This run uses the IHP SG13G2 PDK with a modified .lib file. The gates' delay, capacitance and power values were changed, so the results differ from those of the original IHP SG13G2. The other PDK files (.lef, .gds, wire RC) are unchanged.

<file path="config.mk">
export PLATFORM = ihp-sg13g2
export DESIGN_NAME = stream_led_sched
export DESIGN_NICKNAME = d
export VERILOG_FILES = /design/src/rtl/stream_led_sched.sv
export SDC_FILE = /design/constraint.sdc
export NUM_CORES = 1
export LEC_CHECK = 0
export ABC_AREA = 0
export BUFFER_PORTS_ARGS = -buffer_cell sg13g2_buf_2
export CORE_MARGIN = 20
export CORE_UTILIZATION = 50
export DETAILED_ROUTE_END_ITERATION = 10
export GPL_TIMING_DRIVEN = 0
export LIB_FILES = /design/modified/sg13g2_stdcell_typ_1p20V_25C.lib
export PLACE_DENSITY = 0.73
export REMOVE_ABC_BUFFERS = 1
export SYNTH_ARGS = -nofsm -noshare
export SYNTH_HDL_FRONTEND = slang
export SYNTH_SLANG_ARGS = --single-unit
</file>
<file path="constraint.sdc">
create_clock -name clk -period 1.12 [get_ports clk]
set_input_delay 0.224 -clock clk [delete_from_list [all_inputs] [get_ports clk]]
set_output_delay 0.224 -clock clk [all_outputs]
set_load 0.05 [all_outputs]
</file>
<file path="src/rtl/stream_led_sched.sv">
// Four-mode LED pattern scheduler for the 8-LED stream display.
// A debounced button press or an auto-advance after AUTO_STEPS ticks moves to the next mode.
module stream_led_sched #(
  parameter int DEBOUNCE_CYCLES = 20,
  parameter int AUTO_STEPS      = 16
) (
  input  logic                          clk,
  input  logic                          reset,
  input  logic                          tick,
  input  logic                          btn,
  input  logic                          auto_en,
  output logic [7:0]                    led_io,
  output logic [1:0]                    mode,
  output logic [$clog2(AUTO_STEPS)-1:0] step_cnt
);

  localparam int SW = $clog2(AUTO_STEPS);
  localparam int DW = $clog2(DEBOUNCE_CYCLES + 1);

  typedef enum logic [1:0] {
    MODE_ROL    = 2'd0,
    MODE_ROR    = 2'd1,
    MODE_BOUNCE = 2'd2,
    MODE_FILL   = 2'd3
  } mode_e;

  logic          sync1_q, sync2_q;
  logic          db_q, db_d, db_dly_q, press_q;
  logic [DW-1:0] dbc_q, dbc_d;
  mode_e         mode_q, mode_d;
  logic [7:0]    led_q, led_d;
  logic [SW-1:0] step_q, step_d;
  logic          dir_q, dir_d;      // 0 = moving left, 1 = moving right
  logic          phase_q, phase_d;  // 0 = fill, 1 = clear
  logic          last_step, advance;

  always_ff @(posedge clk) begin
    if (reset) begin
      sync1_q  <= 1'b0;
      sync2_q  <= 1'b0;
      db_q     <= 1'b0;
      db_dly_q <= 1'b0;
      press_q  <= 1'b0;
      dbc_q    <= '0;
      mode_q   <= MODE_ROL;
      led_q    <= 8'h01;
      step_q   <= '0;
      dir_q    <= 1'b0;
      phase_q  <= 1'b0;
    end else begin
      sync1_q  <= btn;
      sync2_q  <= sync1_q;
      db_q     <= db_d;
      db_dly_q <= db_q;
      press_q  <= db_q & ~db_dly_q;
      dbc_q    <= dbc_d;
      mode_q   <= mode_d;
      led_q    <= led_d;
      step_q   <= step_d;
      dir_q    <= dir_d;
      phase_q  <= phase_d;
    end
  end

  // The debounced level only flips after DEBOUNCE_CYCLES consecutive disagreeing samples.
  always_comb begin
    db_d  = db_q;
    dbc_d = '0;
    if (sync2_q != db_q) begin
      if (dbc_q == DW'(DEBOUNCE_CYCLES - 1)) begin
        db_d  = sync2_q;
        dbc_d = '0;
      end else begin
        dbc_d = dbc_q + DW'(1);
      end
    end
  end

  assign last_step = (step_q == SW'(AUTO_STEPS - 1));
  assign advance   = press_q | (tick & auto_en & last_step);

  always_comb begin
    mode_d  = mode_q;
    led_d   = led_q;
    step_d  = step_q;
    dir_d   = dir_q;
    phase_d = phase_q;
    if (advance) begin
      // A mode change discards any pattern step due in the same cycle.
      step_d  = '0;
      dir_d   = 1'b0;
      phase_d = 1'b0;
      case (mode_q)
        MODE_ROL:    begin mode_d = MODE_ROR;    led_d = 8'h80; end
        MODE_ROR:    begin mode_d = MODE_BOUNCE; led_d = 8'h01; end
        MODE_BOUNCE: begin mode_d = MODE_FILL;   led_d = 8'h00; end
        default:     begin mode_d = MODE_ROL;    led_d = 8'h01; end
      endcase
    end else if (tick) begin
      step_d = last_step ? '0 : step_q + SW'(1);
      case (mode_q)
        MODE_ROL: led_d = {led_q[6:0], led_q[7]};
        MODE_ROR: led_d = {led_q[0], led_q[7:1]};
        MODE_BOUNCE: begin
          if (!dir_q) begin
            led_d = {led_q[6:0], 1'b0};
            if (led_d == 8'h80) dir_d = 1'b1;
          end else begin
            led_d = {1'b0, led_q[7:1]};
            if (led_d == 8'h01) dir_d = 1'b0;
          end
        end
        default: begin
          if (!phase_q) begin
            led_d = {led_q[6:0], 1'b1};
            if (led_d == 8'hFF) phase_d = 1'b1;
          end else begin
            led_d = {led_q[6:0], 1'b0};
            if (led_d == 8'h00) phase_d = 1'b0;
          end
        end
      endcase
    end
  end

  assign led_io   = led_q;
  assign mode     = mode_q;
  assign step_cnt = step_q;

endmodule

</file>
<file path="ihp-sg13g2_excerpts/config.mk">
# Excerpt of ihp-sg13g2/config.mk
# The design's config.mk overrides what is set with ?=.
export DONT_USE_CELLS += \
sg13g2_lgcp_1 \
sg13g2_sighold \
sg13g2_slgcp_1 \
sg13g2_dfrbp_2
export CORE_MARGIN ?= 17.5
export PLACE_DENSITY ?= 0.65
export MIN_ROUTING_LAYER    ?= Metal2
export MAX_ROUTING_LAYER    ?= Metal5
</file>
<file path="ihp-sg13g2_excerpts/tech.lef">
# Excerpt of ihp-sg13g2/lef/sg13g2_tech.lef
LAYER Metal2
  TYPE ROUTING ;
  DIRECTION VERTICAL ;
  PITCH 0.48 ;
  WIDTH 0.20 ;
END Metal2
LAYER Metal3
  TYPE ROUTING ;
  DIRECTION HORIZONTAL ;
  PITCH 0.42 ;
  WIDTH 0.20 ;
END Metal3
LAYER Metal4
  TYPE ROUTING ;
  DIRECTION VERTICAL ;
  PITCH 0.48 ;
  WIDTH 0.20 ;
END Metal4
LAYER Metal5
  TYPE ROUTING ;
  DIRECTION HORIZONTAL ;
  PITCH 0.42 ;
  WIDTH 0.20 ;
END Metal5
# Excerpt of ihp-sg13g2/lef/sg13g2_stdcell.lef
SITE CoreSite
  CLASS CORE ;
  SIZE 0.48 BY 3.78 ;
END CoreSite
</file>
<file path="ihp-sg13g2_excerpts/setRC.tcl">
# Excerpt of ihp-sg13g2/setRC.tcl
# Resistance in kohm and capacitance in pF, per um of wire. Final timing uses extracted values instead.
set_layer_rc -layer Metal2 -resistance 2.53519E-03 -capacitance 1.69121E-04
set_layer_rc -layer Metal3 -resistance 1.54329E-03 -capacitance 1.82832E-04
set_layer_rc -layer Metal4 -resistance 6.31424E-04 -capacitance 1.66454E-04
set_layer_rc -layer Metal5 -resistance 6.84051E-04 -capacitance 8.57431E-05
set_wire_rc -signal -resistance 2.07259E-03 -capacitance 1.73072E-04
set_wire_rc -clock -resistance 2.48603E-03 -capacitance 1.44812E-04
</file>
<file path="ihp-sg13g2_excerpts/modified/cells.lib">
/* modified .lib: these are not the original PDK's values */
/* An excerpt, not the whole library; the values are the modified ones that the flow read. Cells:
   for some kinds of gate, the type with the most instances after synthesis of run 1. It also covers
   part of the worst setup path after synthesis of run 1. Some of that path's arcs have their delay
   table, with only the index points near the path's slews and loads. Where several tables fit an
   arc's edges, the slowest sets its delay; tables that set no delay on this path are left out. The
   other tables are samples, cut to their first index points. Other cells, attributes and tables are
   omitted. */
/* /design/modified/sg13g2_stdcell_typ_1p20V_25C.lib (modified) */
library (sg13g2_stdcell_typ_1p20V_25C) {
  delay_model : table_lookup;
  capacitive_load_unit (1,pf);
  leakage_power_unit : "1pW";
  time_unit : "1ns";
  voltage_unit : "1V";
  nom_voltage : 1.2;
  power_lut_template (POWER_7x7ds1) {
    variable_1 : input_transition_time;
    variable_2 : total_output_net_capacitance;
  }
  lu_table_template (TIMING_DELAY_7x7ds1) {
    variable_1 : input_net_transition;
    variable_2 : total_output_net_capacitance;
  }
  power_lut_template (passive_POWER_7x1ds1) {
    variable_1 : input_transition_time;
  }
  cell (sg13g2_a21oi_1) {
    area : 9.072;
    cell_leakage_power : 114.477;
    pin (Y) {
      direction : "output";
      function : "!((A1*A2)+B1)";
      max_capacitance : 0.3;
    }
    pin (A1) {
      direction : "input";
      capacitance : 0.00268239;
    }
    pin (A2) {
      direction : "input";
      capacitance : 0.00271405;
    }
    pin (B1) {
      direction : "input";
      capacitance : 0.00256168;
    }
  }
  cell (sg13g2_a221oi_1) {
    area : 14.5152;
    pin (Y) {
      direction : "output";
      function : "!((A1*A2)+(B1*B2)+C1)";
      max_capacitance : 0.3;
      timing () {
        related_pin : "A2";
        timing_sense : negative_unate;
        timing_type : combinational;
        when : "(A1 * B1 * !B2 * !C1)";
        cell_rise (TIMING_DELAY_7x7ds1) {
          index_1 ("0.0186, 0.0966");
          index_2 ("0.001, 0.0234");
          values ( \
            "0.11269, 0.302365", \
            "0.141444, 0.332313" \
          );
        }
      }
    }
    pin (A1) {
      direction : "input";
      capacitance : 0.00264023;
    }
    pin (A2) {
      direction : "input";
      capacitance : 0.0026722;
    }
    pin (B1) {
      direction : "input";
      capacitance : 0.00260283;
    }
    pin (B2) {
      direction : "input";
      capacitance : 0.00268833;
    }
    pin (C1) {
      direction : "input";
      capacitance : 0.00254175;
    }
  }
  cell (sg13g2_and2_1) {
    area : 9.072;
    cell_leakage_power : 276.596;
    pin (X) {
      direction : "output";
      function : "(A*B)";
      max_capacitance : 0.3;
      timing () {
        related_pin : "A";
        timing_sense : positive_unate;
        timing_type : combinational;
        cell_rise (TIMING_DELAY_7x7ds1) {
          index_1 ("0.0186, 0.0966, 0.174");
          index_2 ("0.001, 0.0234");
          values ( \
            "0.0689494, 0.140485", \
            "0.102427, 0.174975", \
            "0.124395, 0.197803" \
          );
        }
      }
    }
    pin (A) {
      direction : "input";
      capacitance : 0.00188149;
    }
    pin (B) {
      direction : "input";
      capacitance : 0.00187673;
    }
  }
  cell (sg13g2_buf_4) {
    area : 14.5152;
    cell_leakage_power : 549.887;
    pin (X) {
      direction : "output";
      function : "A";
      max_capacitance : 1.2;
      timing () {
        related_pin : "A";
        timing_sense : positive_unate;
        timing_type : combinational;
        cell_rise (TIMING_DELAY_7x7ds1) {
          index_1 ("0.0966, 0.174, 0.3294");
          index_2 ("0.001, 0.0936");
          values ( \
            "0.088924, 0.14959", \
            "0.112235, 0.174854", \
            "0.146953, 0.213811" \
          );
        }
      }
    }
    pin (A) {
      direction : "input";
      capacitance : 0.00325789;
    }
  }
  cell (sg13g2_dfrbpq_1) {
    area : 48.9888;
    cell_leakage_power : 1097.61;
    pin (Q) {
      direction : "output";
      function : "IQ";
      max_capacitance : 0.3;
      timing () {
        related_pin : "CLK";
        timing_sense : non_unate;
        timing_type : rising_edge;
        cell_rise (TIMING_DELAY_7x7ds1) {
          index_1 ("0.0186, 0.0966, 0.174");
          index_2 ("0.039, 0.0648, 0.108");
          values ( \
            "0.2066, 0.262659, 0.355902", \
            "0.236445, 0.292224, 0.385528", \
            "0.256363, 0.312134, 0.40541" \
          );
        }
      }
    }
    pin (CLK) {
      direction : "input";
      capacitance : 0.0025758;
      internal_power () {
        rise_power (passive_POWER_7x1ds1) {
          index_1 ("0.0186, 0.0966");
          values ( \
            "0.0149132, 0.0143917" \
          );
        }
      }
    }
    pin (D) {
      direction : "input";
      capacitance : 0.00132025;
    }
    pin (RESET_B) {
      direction : "input";
      capacitance : 0.00473059;
    }
    ff (IQ,IQN) {
      clear : "RESET_B'";
      clocked_on : "CLK";
      next_state : "D";
    }
  }
  cell (sg13g2_inv_1) {
    area : 5.4432;
    cell_leakage_power : 88.8345;
    pin (Y) {
      direction : "output";
      function : "!(A)";
      max_capacitance : 0.3;
      timing () {
        related_pin : "A";
        timing_sense : negative_unate;
        timing_type : combinational;
        cell_rise (TIMING_DELAY_7x7ds1) {
          index_1 ("0.0186, 0.0966, 0.174");
          index_2 ("0.001, 0.0234");
          values ( \
            "0.0119275, 0.0492402", \
            "0.0231034, 0.0738798", \
            "0.0286864, 0.0933974" \
          );
        }
      }
    }
    pin (A) {
      direction : "input";
      capacitance : 0.00223661;
    }
  }
  cell (sg13g2_mux2_1) {
    area : 18.144;
    cell_leakage_power : 270.973;
    pin (X) {
      direction : "output";
      function : "(!S*A0)+(S*A1)";
      max_capacitance : 0.3;
      timing () {
        related_pin : "A0";
        timing_sense : positive_unate;
        timing_type : combinational;
        cell_rise (TIMING_DELAY_7x7ds1) {
          index_1 ("0.0186, 0.0966, 0.174");
          index_2 ("0.001, 0.0234, 0.039");
          values ( \
            "0.0466575, 0.0883638, 0.114579", \
            "0.0676308, 0.109534, 0.135806", \
            "0.081903, 0.124333, 0.15069" \
          );
        }
      }
      internal_power () {
        related_pin : "S";
        rise_power (POWER_7x7ds1) {
          index_1 ("0.0186, 0.0966, 0.174");
          index_2 ("0.001, 0.0234");
          values ( \
            "0.0173366, 0.0180636", \
            "0.0171622, 0.0178523", \
            "0.0171026, 0.0176574" \
          );
        }
      }
    }
    pin (A0) {
      direction : "input";
      capacitance : 0.00211322;
    }
    pin (A1) {
      direction : "input";
      capacitance : 0.0021923;
    }
    pin (S) {
      direction : "input";
      capacitance : 0.00383824;
    }
  }
  cell (sg13g2_nand2_1) {
    area : 7.2576;
    cell_leakage_power : 81.2456;
    pin (Y) {
      direction : "output";
      function : "!(A*B)";
      max_capacitance : 0.3;
    }
    pin (A) {
      direction : "input";
      capacitance : 0.00314566;
    }
    pin (B) {
      direction : "input";
      capacitance : 0.00324615;
    }
  }
  cell (sg13g2_nand4_1) {
    area : 10.8864;
    pin (Y) {
      direction : "output";
      function : "!(A*B*C*D)";
      max_capacitance : 0.3;
      timing () {
        related_pin : "B";
        timing_sense : negative_unate;
        timing_type : combinational;
        cell_fall (TIMING_DELAY_7x7ds1) {
          index_1 ("0.0186, 0.0966");
          index_2 ("0.001, 0.0234");
          values ( \
            "0.0726477, 0.254182", \
            "0.0990466, 0.28685" \
          );
        }
      }
    }
    pin (A) {
      direction : "input";
      capacitance : 0.00312942;
    }
    pin (B) {
      direction : "input";
      capacitance : 0.00328127;
    }
    pin (C) {
      direction : "input";
      capacitance : 0.00330169;
    }
    pin (D) {
      direction : "input";
      capacitance : 0.00326928;
    }
  }
  cell (sg13g2_nor2_1) {
    area : 7.2576;
    cell_leakage_power : 87.8989;
    pin (Y) {
      direction : "output";
      function : "!(A+B)";
      max_capacitance : 0.3;
      timing () {
        related_pin : "A";
        timing_sense : negative_unate;
        timing_type : combinational;
        cell_rise (TIMING_DELAY_7x7ds1) {
          index_1 ("0.0186, 0.0966, 0.174");
          index_2 ("0.001, 0.0234, 0.039");
          values ( \
            "0.0411089, 0.169459, 0.257442", \
            "0.0642984, 0.199959, 0.288239", \
            "0.0768986, 0.226572, 0.315977" \
          );
        }
      }
    }
    pin (A) {
      direction : "input";
      capacitance : 0.0031319;
    }
    pin (B) {
      direction : "input";
      capacitance : 0.00300663;
    }
  }
  cell (sg13g2_o21ai_1) {
    area : 9.072;
    cell_leakage_power : 221.62;
    pin (Y) {
      direction : "output";
      function : "!((A1+A2)*B1)";
      max_capacitance : 0.3;
      timing () {
        related_pin : "A1";
        timing_sense : negative_unate;
        timing_type : combinational;
        cell_rise (TIMING_DELAY_7x7ds1) {
          index_1 ("0.0186, 0.0966, 0.174");
          index_2 ("0.001, 0.0234, 0.039");
          values ( \
            "0.0728572, 0.243753, 0.360773", \
            "0.10393, 0.279075, 0.396402", \
            "0.124134, 0.309304, 0.427061" \
          );
        }
      }
      internal_power () {
        related_pin : "B1";
        rise_power (POWER_7x7ds1) {
          index_1 ("0.0186, 0.0966, 0.174");
          index_2 ("0.001, 0.0234");
          values ( \
            "0.00243386, 0.00317192", \
            "0.00221345, 0.00283272", \
            "0.00242654, 0.00262483" \
          );
        }
      }
    }
    pin (A1) {
      direction : "input";
      capacitance : 0.00262981;
    }
    pin (A2) {
      direction : "input";
      capacitance : 0.00260567;
    }
    pin (B1) {
      direction : "input";
      capacitance : 0.00250351;
    }
  }
  cell (sg13g2_or4_1) {
    area : 14.5152;
    cell_leakage_power : 244.495;
    pin (X) {
      direction : "output";
      function : "(A+B+C+D)";
      max_capacitance : 0.3;
      timing () {
        related_pin : "D";
        timing_sense : positive_unate;
        timing_type : combinational;
        cell_fall (TIMING_DELAY_7x7ds1) {
          index_1 ("0.0186, 0.0966, 0.174");
          index_2 ("0.001, 0.0234, 0.039");
          values ( \
            "0.154789, 0.250183, 0.296268", \
            "0.183234, 0.279017, 0.324685", \
            "0.209603, 0.305825, 0.351828" \
          );
        }
      }
    }
    pin (A) {
      direction : "input";
      capacitance : 0.00263961;
    }
    pin (B) {
      direction : "input";
      capacitance : 0.00254709;
    }
    pin (C) {
      direction : "input";
      capacitance : 0.00251368;
    }
    pin (D) {
      direction : "input";
      capacitance : 0.00242994;
    }
  }
  cell (sg13g2_tiehi) {
    area : 7.2576;
    cell_leakage_power : 87.6798;
    pin (L_HI) {
      direction : "output";
      function : "1";
    }
  }
  cell (sg13g2_xnor2_1) {
    area : 14.5152;
    cell_leakage_power : 301.889;
    pin (Y) {
      direction : "output";
      function : "!(A^B)";
      max_capacitance : 0.3;
      timing () {
        related_pin : "A";
        timing_sense : non_unate;
        timing_type : combinational;
        cell_rise (TIMING_DELAY_7x7ds1) {
          index_1 ("0.0186, 0.0966");
          index_2 ("0.001, 0.0234");
          values ( \
            "0.055484, 0.190143", \
            "0.0835766, 0.222955" \
          );
        }
      }
    }
    pin (A) {
      direction : "input";
      capacitance : 0.00494718;
    }
    pin (B) {
      direction : "input";
      capacitance : 0.00447771;
    }
  }
}
</file>
(results with the modified .lib)
Cells and area after synthesis of run 1, for the excerpt's cell types
{ "synth_cell_usage": {"columns": ["lib_cell", "count", "total_area_um2"], "rows": [
  ["dfrbpq_1", 26, 1273.7],
  ["inv_1", 14, 76.2],
  ["o21ai_1", 13, 117.9],
  ["nor2_1", 13, 94.3],
  ["nand2_1", 12, 87.1],
  ["mux2_1", 9, 163.3],
  ["a21oi_1", 7, 63.5],
  ["xnor2_1", 5, 72.6],
  ["buf_4", 3, 43.5],
  ["and2_1", 3, 27.2],
  ["or4_1", 2, 29.0],
  ["nand4_1", 2, 21.8],
  ["a221oi_1", 1, 14.5],
  ["tiehi", 1, 7.3],
  ["types not in the excerpt (12)", 37, 386.4],
  ["total", 148, 2478.4]
]} }

Slew, load and delay along the worst setup path after synthesis of run 1
OpenSTA, ideal clock, no wires.
{ "synth_path_start": {"kind": "register to register", "launch_clk_at_ns": 0.0000} }
{ "synth_arcs": {"columns": ["lib_cell", "arc", "edge_in_out", "input_transition_ns", "fanout", "output_load_pF", "cell_delay_ns", "t_out_ns"], "rows": [
  ["dfrbpq_1", "CLK -> Q", "rise -> rise", 0.0000, 3, 0.0558, 0.2360, 0.2360],
  ["buf_4", "A -> X", "rise -> rise", 0.1816, 10, 0.0299, 0.1335, 0.3695],
  ["nand4_1", "B -> Y", "rise -> fall", 0.0419, 1, 0.0023, 0.0914, 0.4609],
  ["or4_1", "D -> X", "fall -> fall", 0.0946, 1, 0.0026, 0.1895, 0.6503],
  ["a221oi_1", "A2 -> Y", "fall -> rise", 0.0451, 1, 0.0013, 0.1251, 0.7754]
]} }
{ "synth_path_end": {"arrival_time_ns": 0.7754, "required_time_ns": 1.0136, "path_slack_ns": 0.2382} }

(results with the modified .lib)
==> results of run 1 <==
[sequential cells by signal, summed over array words and instances, names as in the netlist]
name / count
mode: 2
sync1_q: 1
sync2_q: 1
db_dly_q: 1
led_io: 8
press_q: 1
dbc_q: 5
db_q: 1
phase_q: 1
dir_q: 1
step_cnt: 4
[through the flow]
stage | worst slack, ps | instance area, um^2 | hold slack [ps]
after detailed placement | 13.38 | 2789 | 184.9
final | 165.4 | 2879 | 190.1
after CTS | 165.7 | 2879 | 192.7
after global placement | 117.6 | 2752 | 176.8
after floorplan | 242.0 | 2589 | 170.3
after global routing | 71.38 | 2879 | 192.5
[kinds of logic after synthesis]
kind of cell	count (synthesis)
xor gates and xnor gates	8
buffers and inverters	20
DFF	26
other	1
AOI/OAI and AO/OA	25
muxes	9
and+or+nand+nor	59
[final timing paths]
kind,end
worst min-delay path,press_q
worst min register to register,press_q
worst max register to register,led_io[4]
worst max-delay path,led_io[4]
[cells in the mapped netlist]
| cell | n |
|---|---|
| a21o_1 | 2 |
| a21oi_1 | 7 |
| a221oi_1 | 1 |
| a22oi_1 | 2 |
| and2_1 | 3 |
| and4_1 | 1 |
| buf_2 | 3 |
| buf_4 | 3 |
| dfrbpq_1 | 26 |
| inv_1 | 14 |
| mux2_1 | 9 |
| nand2_1 | 12 |
| nand2_2 | 1 |
| nand2b_1 | 3 |
| nand3_1 | 5 |
| nand4_1 | 2 |
| nor2_1 | 13 |
| nor2b_1 | 7 |
| nor3_1 | 7 |
| nor4_1 | 2 |
| nor4_2 | 1 |
| o21ai_1 | 13 |
| or4_1 | 2 |
| tiehi | 1 |
| xnor2_1 | 5 |
| xor2_1 | 3 |
[per-layer routing]
metal / part of all wire / global-route usage
Metal5: 0 / 0
Metal4: 0.028 / 0
Metal3: 0.46 / 0.07561
Metal2: 0.51 / 0.1155
[power breakdown]
group	total (uW)	switching [uW]	internal, uW
sequential	1740	14.8	1730
combinational	122	71.2	50.3
clock	434	177	257
total	2300	263	2030
[critical path: cells and delay by family]
family | cells | cell delay, ps
buffers and inverters | 2 | 170
AO/OA/AOI/OAI | 1 | 150
AND/OR/NAND/NOR | 3 | 450
[area by class of cell]
class,instances,area [um^2],share of cell area
Inverter,14,76.20,0.02647
Clock buffer,7,90.72,0.03151
Tie cell,26,188.7,0.06553
Sequential cell,26,1274,0.4423
Multi-Input combinational cell,101,1051,0.3648
Timing Repair Buffer,23,199.6,0.06931
==> run metrics, run 1 <==
status completed; post-placement cell count 190; CP max stage delay approximately 220 ps; post-synthesis mux area share 0.06589; most frequent cells in the layout dfrbpq_1, tiehi, buf_2; post-layout util 0.6394; syn_area_per_cell between 15 and 20 um^2; Final Non-Filler Cells ~200; post-cts resize count 0; critical path startpoint category input port; Reg-to-Reg Start mode[0]; GP Congestion about 0.49; synthesis-to-finish area growth 16.18%; power density cells approximately 800 nW/um^2; max-slew violation total from the final report 0; IO Port Bufs 18; post-synth top area share 0.5139; R2R depth 5; vias in the first global route ~1100; xor/xnor share of the synthesized area 0.04685; hold-fix buffers at CTS 0; worst ir drop on vdd 0.007172 V; Net count, final between 200 and 250; CP arrival 990 ps; unrepaired setup endpoints after global routing false; initial DRC count 59; synth unique cells 26; largest net degree at the start of global routing 9; Critical Path Source tick; hold path depth 1; Final ANT Viol Nets 0; IO Count 19; DR WL/cell 19.84 um; Post-route DRC 0; FILL cells about 230; Total Neg Setup Slack 0 ps; Setup Buffers After CTS 0; H-tree levels 2; post-DR vias/cell between 5 and 6; Critical Path RT about 1200 ps; Finish-stage setup viols 0; R2R Setup Slk between 200 and 250 ps; clock slew at reported path FFs 30 ps; HP Class flop to flop; worst slew pin tran around 440 ps; worst skew pair latency around 140 ps; Die Ht around 110 um; Die ar. 12190 um^2; total track usage 0.04653; Die Width 110.4 um; antenna violations before repair 0; TritonCTS clock tree done; CP endpoint kind flop; Antenna diodes 0; pins over their fanout limit 0; cell count after synthesis between 100 and 150; Metal2 WL roughly 2000 um; DP Wirelength just over 3000 um; Slew HR 0.8245; Starting Density 0.5504; synthesized area 2478 um^2; deepest clock path buffer count 2; total clock sinks 26; fin crit share 0.8523; YS warnings 1; Lkg Pwr approximately 0.18 uW; Max Cap Viol 0; CP max FO 8; first-pass GRT wire length 6379 um; cell taking the most area after synthesis dfrbpq_1; min-delay src db_dly_q; fmax 1048 MHz; detailed-route wire length a little under 4000 um; Via Count 1088; drt first pass iters 4; CTS root buf buf_4; post-synthesis simple-gate area fraction 0.2130; top post-synthesis cells by area dfrbpq_1, mux2_1, o21ai_1; Worst path slowest cell nand3_1; CP Class input port to flop; share of layout cells above drive strength 1 0.1371; CP cell instances buf_2 > buf_1 > and4_1 > nand2_2 > nand3_1 > o21ai_1; Seq/Total Area, Yosys 0.5139; crit path time final about 950 ps; Num CTS Buffers 5; compound-gate portion of the synthesized area 0.09807; largest family of logic cells by synthesized area simple AND/OR/NAND/NOR gates; Core Box Area 4503 um^2; Final Hold Fails 0; Taps Inserted 0; Final Power ~2300 uW; skew final ~0.42 ps; Synth Register Bits 26; GR Overflow Total 0; DR WL Metal3 between 1500 and 2000 um; Rows 17; routed wl Metal4 about 110 um
(Power assumes the default switching activity.)
==> inputs of run 2 (changes only) <==
--- a/config.mk
+++ b/config.mk
@@ -7,9 +7,9 @@
 export LEC_CHECK = 0
 export ABC_AREA = 0
 export BUFFER_PORTS_ARGS = -buffer_cell sg13g2_buf_2
-export CORE_MARGIN = 20
 export CORE_UTILIZATION = 50
 export DETAILED_ROUTE_END_ITERATION = 10
+export GPL_ROUTABILITY_DRIVEN = 0
 export GPL_TIMING_DRIVEN = 0
 export LIB_FILES = /design/modified/sg13g2_stdcell_typ_1p20V_25C.lib
 export PLACE_DENSITY = 0.73
(results with the modified .lib)
==> run 2 against run 1 <==
Critical path depth stayed put. Flip-flop and latch count stayed put. Maximum frequency is 2.1% lower. Die area is 8.9% lower. Register-to-register slack worse by 50 ps. Sequential power hardly changed. Non-clock buffer count stayed put.
==> run metrics, run 2 (synthesis gave the netlist of run 1 again) <==
Comb pwr share 0.053 (about the same); initial DRC count 53 (-10%); Starting Density 0.5198 (-0.03058); DR WL/cell 19.37 um (-2.4%); Int Power 2033 uW (about the same); Die Ht 105.4 um (-4.5%); post-DR vias/cell 5.487 (-0.64%); Critical Path RT 1160 ps (about the same); Final Hold Fails 0 (unchanged); GR Overflow Total 0 (unchanged); switching pwr 271.4 uW (+3.2%); total track usage 0.05257 (+0.006046); power density cells 800.5 nW/um^2 (+0.36%); H-tree levels 2 (unchanged); critical path startpoint category input port; synthesis-to-finish area growth 16.18% (unchanged); IO Port Bufs 18 (unchanged); largest net degree at the start of global routing 9 (unchanged); Num CTS Buffers 5 (unchanged); detailed-route wire length 3816 um (-2.4%); status completed; clock slew at reported path FFs 40 ps (about the same); fmax 1025 MHz (-2.1%); Setup Buffers After CTS 0 (unchanged); first-pass GRT wire length 6501 um (+1.9%); R2R depth 6 (+1); FILL cells 260 (+12%); unrepaired setup endpoints after global routing false; CP endpoint kind flop; skew final 4.903 ps (+4.486 ps); Antenna diodes 0 (unchanged); Slew HR 0.8286 (+0.004125); vias in the first global route 1129 (+1.6%); Clk pwr share 0.191 (+0.002); TritonCTS clock tree done; max-slew violation total from the final report 0 (unchanged); post-layout util 0.6039 (-0.03552); worst slew pin tran 429.8 ps (-10.34 ps); Rows 18 (+1); crit path time final 975.3 ps (+20.66 ps); switching share of power 0.1178 (+0.003252); DP Wirelength 3005 um (-2.2%); Max Cap Viol 0 (unchanged); IO Count 19 (unchanged); max reg flops 8 (unchanged); Post-route DRC 0 (unchanged); worst skew pair latency 150 ps (about the same); deepest clock path buffer count 2 (unchanged); HP Class flop to flop; Die Width 105.4 um (-4.5%); hold path depth 1 (unchanged); CP arrival 1010 ps (+20 ps); most frequent cells in the layout dfrbpq_1, tiehi, buf_2; Lkg Pwr 0.1989 uW (+12%); post-cts resize count 0 (unchanged); Net count, final 202 (unchanged); Total Neg Setup Slack 0 ps (unchanged); Via Count 1081 (-0.64%); Finish-stage setup viols 0 (unchanged); drt first pass iters 4 (unchanged); CP Class input port to flop; fin crit share 0.8708 (+0.01845); hold-fix buffers at CTS 0 (unchanged); total clock sinks 26 (unchanged); Sequential Power Share 0.756 (-0.002); Final ANT Viol Nets 0 (unchanged); share of layout cells above drive strength 1 0.1371 (unchanged); CTS root buf buf_4; CP max FO 8 (unchanged); Taps Inserted 0 (unchanged); worst ir drop on vdd 0.005577 V (-22%); Core Box Area 4768 um^2 (+5.9%); pins over their fanout limit 0 (unchanged); antenna violations before repair 0 (unchanged); Die ar. 11110 um^2 (-8.9%)
==> run 2: final timing paths <==
kind | start | end | slack [ps]
setup / recovery | tick | led_io[3] | 140
hold / removal | db_dly_q | press_q | 190
setup reg to reg | mode[0] | led_io[3] | 170
hold reg to reg | db_dly_q | press_q | 190
==> run 2: per-stage QoR <==
stage	cell area, um^2	setup WS [ps]	power (uW)	std cells	hold slack [ps]
after floorplan	2589	242.0	1839	167	170.3
after global placement	2752	105.2	1876	185	174.2
after detailed placement	2789	9.826	1881	190	184.4
after CTS	2879	165.7	2320	197	192.5
after global routing	2879	79.63	2377	197	192.1
final	2879	144.7	2305	197	189.3
==> run 2: final cells by class <==
| class | instances | area (um^2) | area share |
|---|---|---|---|
| repair buffers | 23 | 199.6 | 0.06931 |
| multi-input cells | 101 | 1051 | 0.3648 |
| clock buffers | 7 | 90.72 | 0.03151 |
| tie cells | 26 | 188.7 | 0.06553 |
| inverters | 14 | 76.20 | 0.02647 |
| flip-flops and latches | 26 | 1274 | 0.4423 |
==> run 2: metal layers <==
metal   routed length (um)  global-route usage  vias to the layer above
Metal5                   0                   0                        -
Metal4                  39                   0                        0
Metal3                1703             0.08247                       12
Metal2                2073              0.1341                      474
Metal1                   -                   -                      595
==> run 2: power by group through the flow <==
stage	logic [uW]	clock network [uW]	registers [uW]
global placement	118	0	1760
CTS	122	457	1740
finish	123	440	1740
global route	133	503	1740
floorplan	55.2	0	1780
detailed placement	122	0	1760
==> run 2: worst max-delay path, cell delays in order <==
cell and delay (ps):
buf_2 60, buf_1 120, and4_1 160, nand2_2 70, nand3_1 230, o21ai_1 150
==> inputs of run 3 (changes only) <==
--- a/config.mk
+++ b/config.mk
@@ -5,11 +5,11 @@
 export SDC_FILE = /design/constraint.sdc
 export NUM_CORES = 1
 export LEC_CHECK = 0
-export ABC_AREA = 0
+export ABC_AREA = 1
 export BUFFER_PORTS_ARGS = -buffer_cell sg13g2_buf_2
 export CORE_UTILIZATION = 50
 export DETAILED_ROUTE_END_ITERATION = 10
-export GPL_ROUTABILITY_DRIVEN = 0
+export GPL_ROUTABILITY_DRIVEN = 1
 export GPL_TIMING_DRIVEN = 0
 export LIB_FILES = /design/modified/sg13g2_stdcell_typ_1p20V_25C.lib
 export PLACE_DENSITY = 0.73
(results with the modified .lib)
==> run 3 against run 2 <==
Maximum frequency rose by 1.0%. Count of clock-buffer cells in the layout did not move. Flip-flop and latch count did not move. Final area rose by 2.0%. Critical path type is now flop to flop. Highest routed layer unchanged.
==> run metrics, run 3 <==
status completed; total track usage 0.05596 (+0.003391); deepest clock path buffer count 2 (unchanged); synth cell count leaders nand2_1, dfrbpq_1, inv_1; Core Box Area 4768 um^2 (unchanged); critical path startpoint category flop; Seq/Total Area, Yosys 0.5102 (-0.003750); hold-fix buffers at CTS 0 (unchanged); detailed-route wire length 3923 um (+2.8%); FILL cells 268 (+3.1%); worst slew pin tran 223.8 ps (-206.0 ps); synth unique cells 24 (-7.7%); initial DRC count 74 (+40%); fin crit share 0.8619 (-0.008894); crit path time final 965.3 ps (-9.961 ps); share of layout cells above drive strength 1 0.1892 (+0.05213); Critical Path RT 1170 ps (about the same); syn_area_per_cell 14.77 um^2 (-12%); Num CTS Buffers 5 (unchanged); Starting Density 0.5236 (+0.003805); unrepaired setup endpoints after global routing false; CP Class flop to flop; Final ANT Viol Nets 0 (unchanged); TritonCTS clock tree done; post-DR vias/cell 5.207 (-5.1%); antenna violations before repair 0 (unchanged); Antenna diodes 0 (unchanged); Setup Buffers After CTS 0 (unchanged); pins over their fanout limit 0 (unchanged); CP max FO 8 (unchanged); post-synthesis mux area share 0.007267 (-0.05862); GP Congestion 0.4707; H-tree levels 2 (unchanged); HP Class flop to flop; fmax 1036 MHz (+1.0%); max-slew violation total from the final report 0 (unchanged); xor/xnor share of the synthesized area 0.01163 (-0.03523); Die ar. 11160 um^2 (+0.48%); Taps Inserted 0 (unchanged); clock slew at reported path FFs 40 ps (about the same); Die Ht 105.7 um (+0.24%); Metal2 WL 2145 um (+3.5%); Post-route DRC 0 (unchanged); Final Hold Fails 0 (unchanged); synthesized area 2497 um^2 (+0.73%); post-synth top area share 0.5102 (-0.003750); compound-gate portion of the synthesized area 0.1192 (+0.02112); post-cts resize count 0 (unchanged); Rows 18 (unchanged); Max Cap Viol 0 (unchanged); Total Neg Setup Slack 0 ps (unchanged); cell count after synthesis 169 (+14%); DR WL/cell 17.67 um (-8.8%); Via Count 1156 (+6.9%); Area after DPL 2847 um^2 (+2.1%); skew final 5.072 ps (+0.1686 ps); DR WL Metal3 1736 um (+1.9%); post-synthesis simple-gate area fraction 0.2769 (+0.06385); drt first pass iters 4 (unchanged); worst ir drop on vdd 0.004743 V (-15%); vias in the first global route 1198 (+6.1%); worst skew pair latency 150 ps (about the same); IO Count 19 (unchanged); CP arrival 1020 ps (about the same); Die Width 105.7 um (+0.24%); cell taking the most area after synthesis dfrbpq_1; DP Wirelength 3064 um (+2.0%); largest family of logic cells by synthesized area simple AND/OR/NAND/NOR gates; Lkg Pwr 0.1879 uW (-5.6%); YS warnings 1 (unchanged); count leader, synth nand2_1; Slew HR 0.9107 (+0.08215); GR Overflow Total 0 (unchanged); synthesis-to-finish area growth 17.66%; Finish-stage setup viols 0 (unchanged); total clock sinks 26 (unchanged); top post-synthesis cells by area dfrbpq_1, nand2_1, inv_1; most frequent cells in the layout nand2_1, dfrbpq_1, tiehi; routed wl Metal4 41 um (+5.1%); max reg flops 8 (unchanged); Synth Register Bits 26 (unchanged); power density cells 780.1 nW/um^2 (-2.6%); Main synth FF type dfrbpq_1; commonest non-fill, non-tap cell in the layout nand2_1; IO Port Bufs 18 (unchanged); Final Instance Area 2938 um^2 (+2.0%); largest net degree at the start of global routing 9 (unchanged); CP endpoint kind flop; CTS root buf buf_4; Net count, final 227 (+12%); first-pass GRT wire length 6775 um (+4.2%)
-- run 3: cell count changes after synthesis, sizes merged, moves of 4 or more --
cell   before  now
nand2      13   40
inv        14   26
a21oi       7   18
mux2        9    1
nor3        7   13
buf         6    2
nor2       13   17
nor2b       7    3
-- run 3: kinds of logic (layout without fill, tap and decap cells) --
| group | count (synthesis) | in the layout |
|---|---|---|
| buf+inv | 28 | 56 |
| mux | 1 | 1 |
| other cells | 1 | 26 |
| simple gates | 83 | 83 |
| compound gates | 28 | 28 |
| flops | 26 | 26 |
| xor+xnor | 2 | 2 |
-- run 3: worst paths after layout --
path / from / endpoint / slack (ps) / cells after the start
min reg2reg: db_dly_q / press_q / 190 / 1
max reg2reg: mode[1] / led_io[4] / 150 / 8
min: db_dly_q / press_q / 190 / 1
max: mode[1] / led_io[4] / 150 / 8
-- run 3: power breakdown --
group / total [uW] / internal [uW] / switching (uW)
clock network: 438 / 257 / 181
registers: 1730 / 1720 / 11.1
logic: 121 / 45.4 / 75.6
-- run 3: cell type report --
| class | count | area (um^2) | area share |
|---|---|---|---|
| clock buffers | 7 | 90.72 | 0.03088 |
| inverters | 26 | 148.8 | 0.05065 |
| multi-input cells | 114 | 1036 | 0.3527 |
| flip-flops and latches | 26 | 1274 | 0.4336 |
| tie cells | 26 | 188.7 | 0.06424 |
| repair buffers | 23 | 199.6 | 0.06794 |
-- run 3: per-stage QoR --
step / utilization / hold WS, ps / total power (uW) / worst slack [ps] / instances
floorplan: - / 176.4 / 1830 / 228.4 / 192
global placement: 0.5894 / 179.7 / 1864 / 219.7 / 210
global route: 0.6161 / 194.6 / 2361 / 31.82 / 222
CTS: 0.6161 / 193.1 / 2307 / 167.9 / 222
detailed placement: 0.5970 / 183.9 / 1870 / 193.6 / 215
finish: 0.6161 / 190.3 / 2292 / 154.7 / 222
-- run 3: worst max-delay path, cell delays in order, from the launching register on --
cell and delay [ps]:
dfrbpq_1 210, nor2_2 70, a21oi_2 60, buf_1 110
buf_1 130, nand2_1 80, o21ai_1 60, nand2_1 90
a21oi_2 70
-- run 3: per-layer routing --
layer	part of all wire	GRT usage
Metal2	0.55	0.1430
Metal3	0.44	0.08775
Metal4	0.010	0
Metal5	0	0
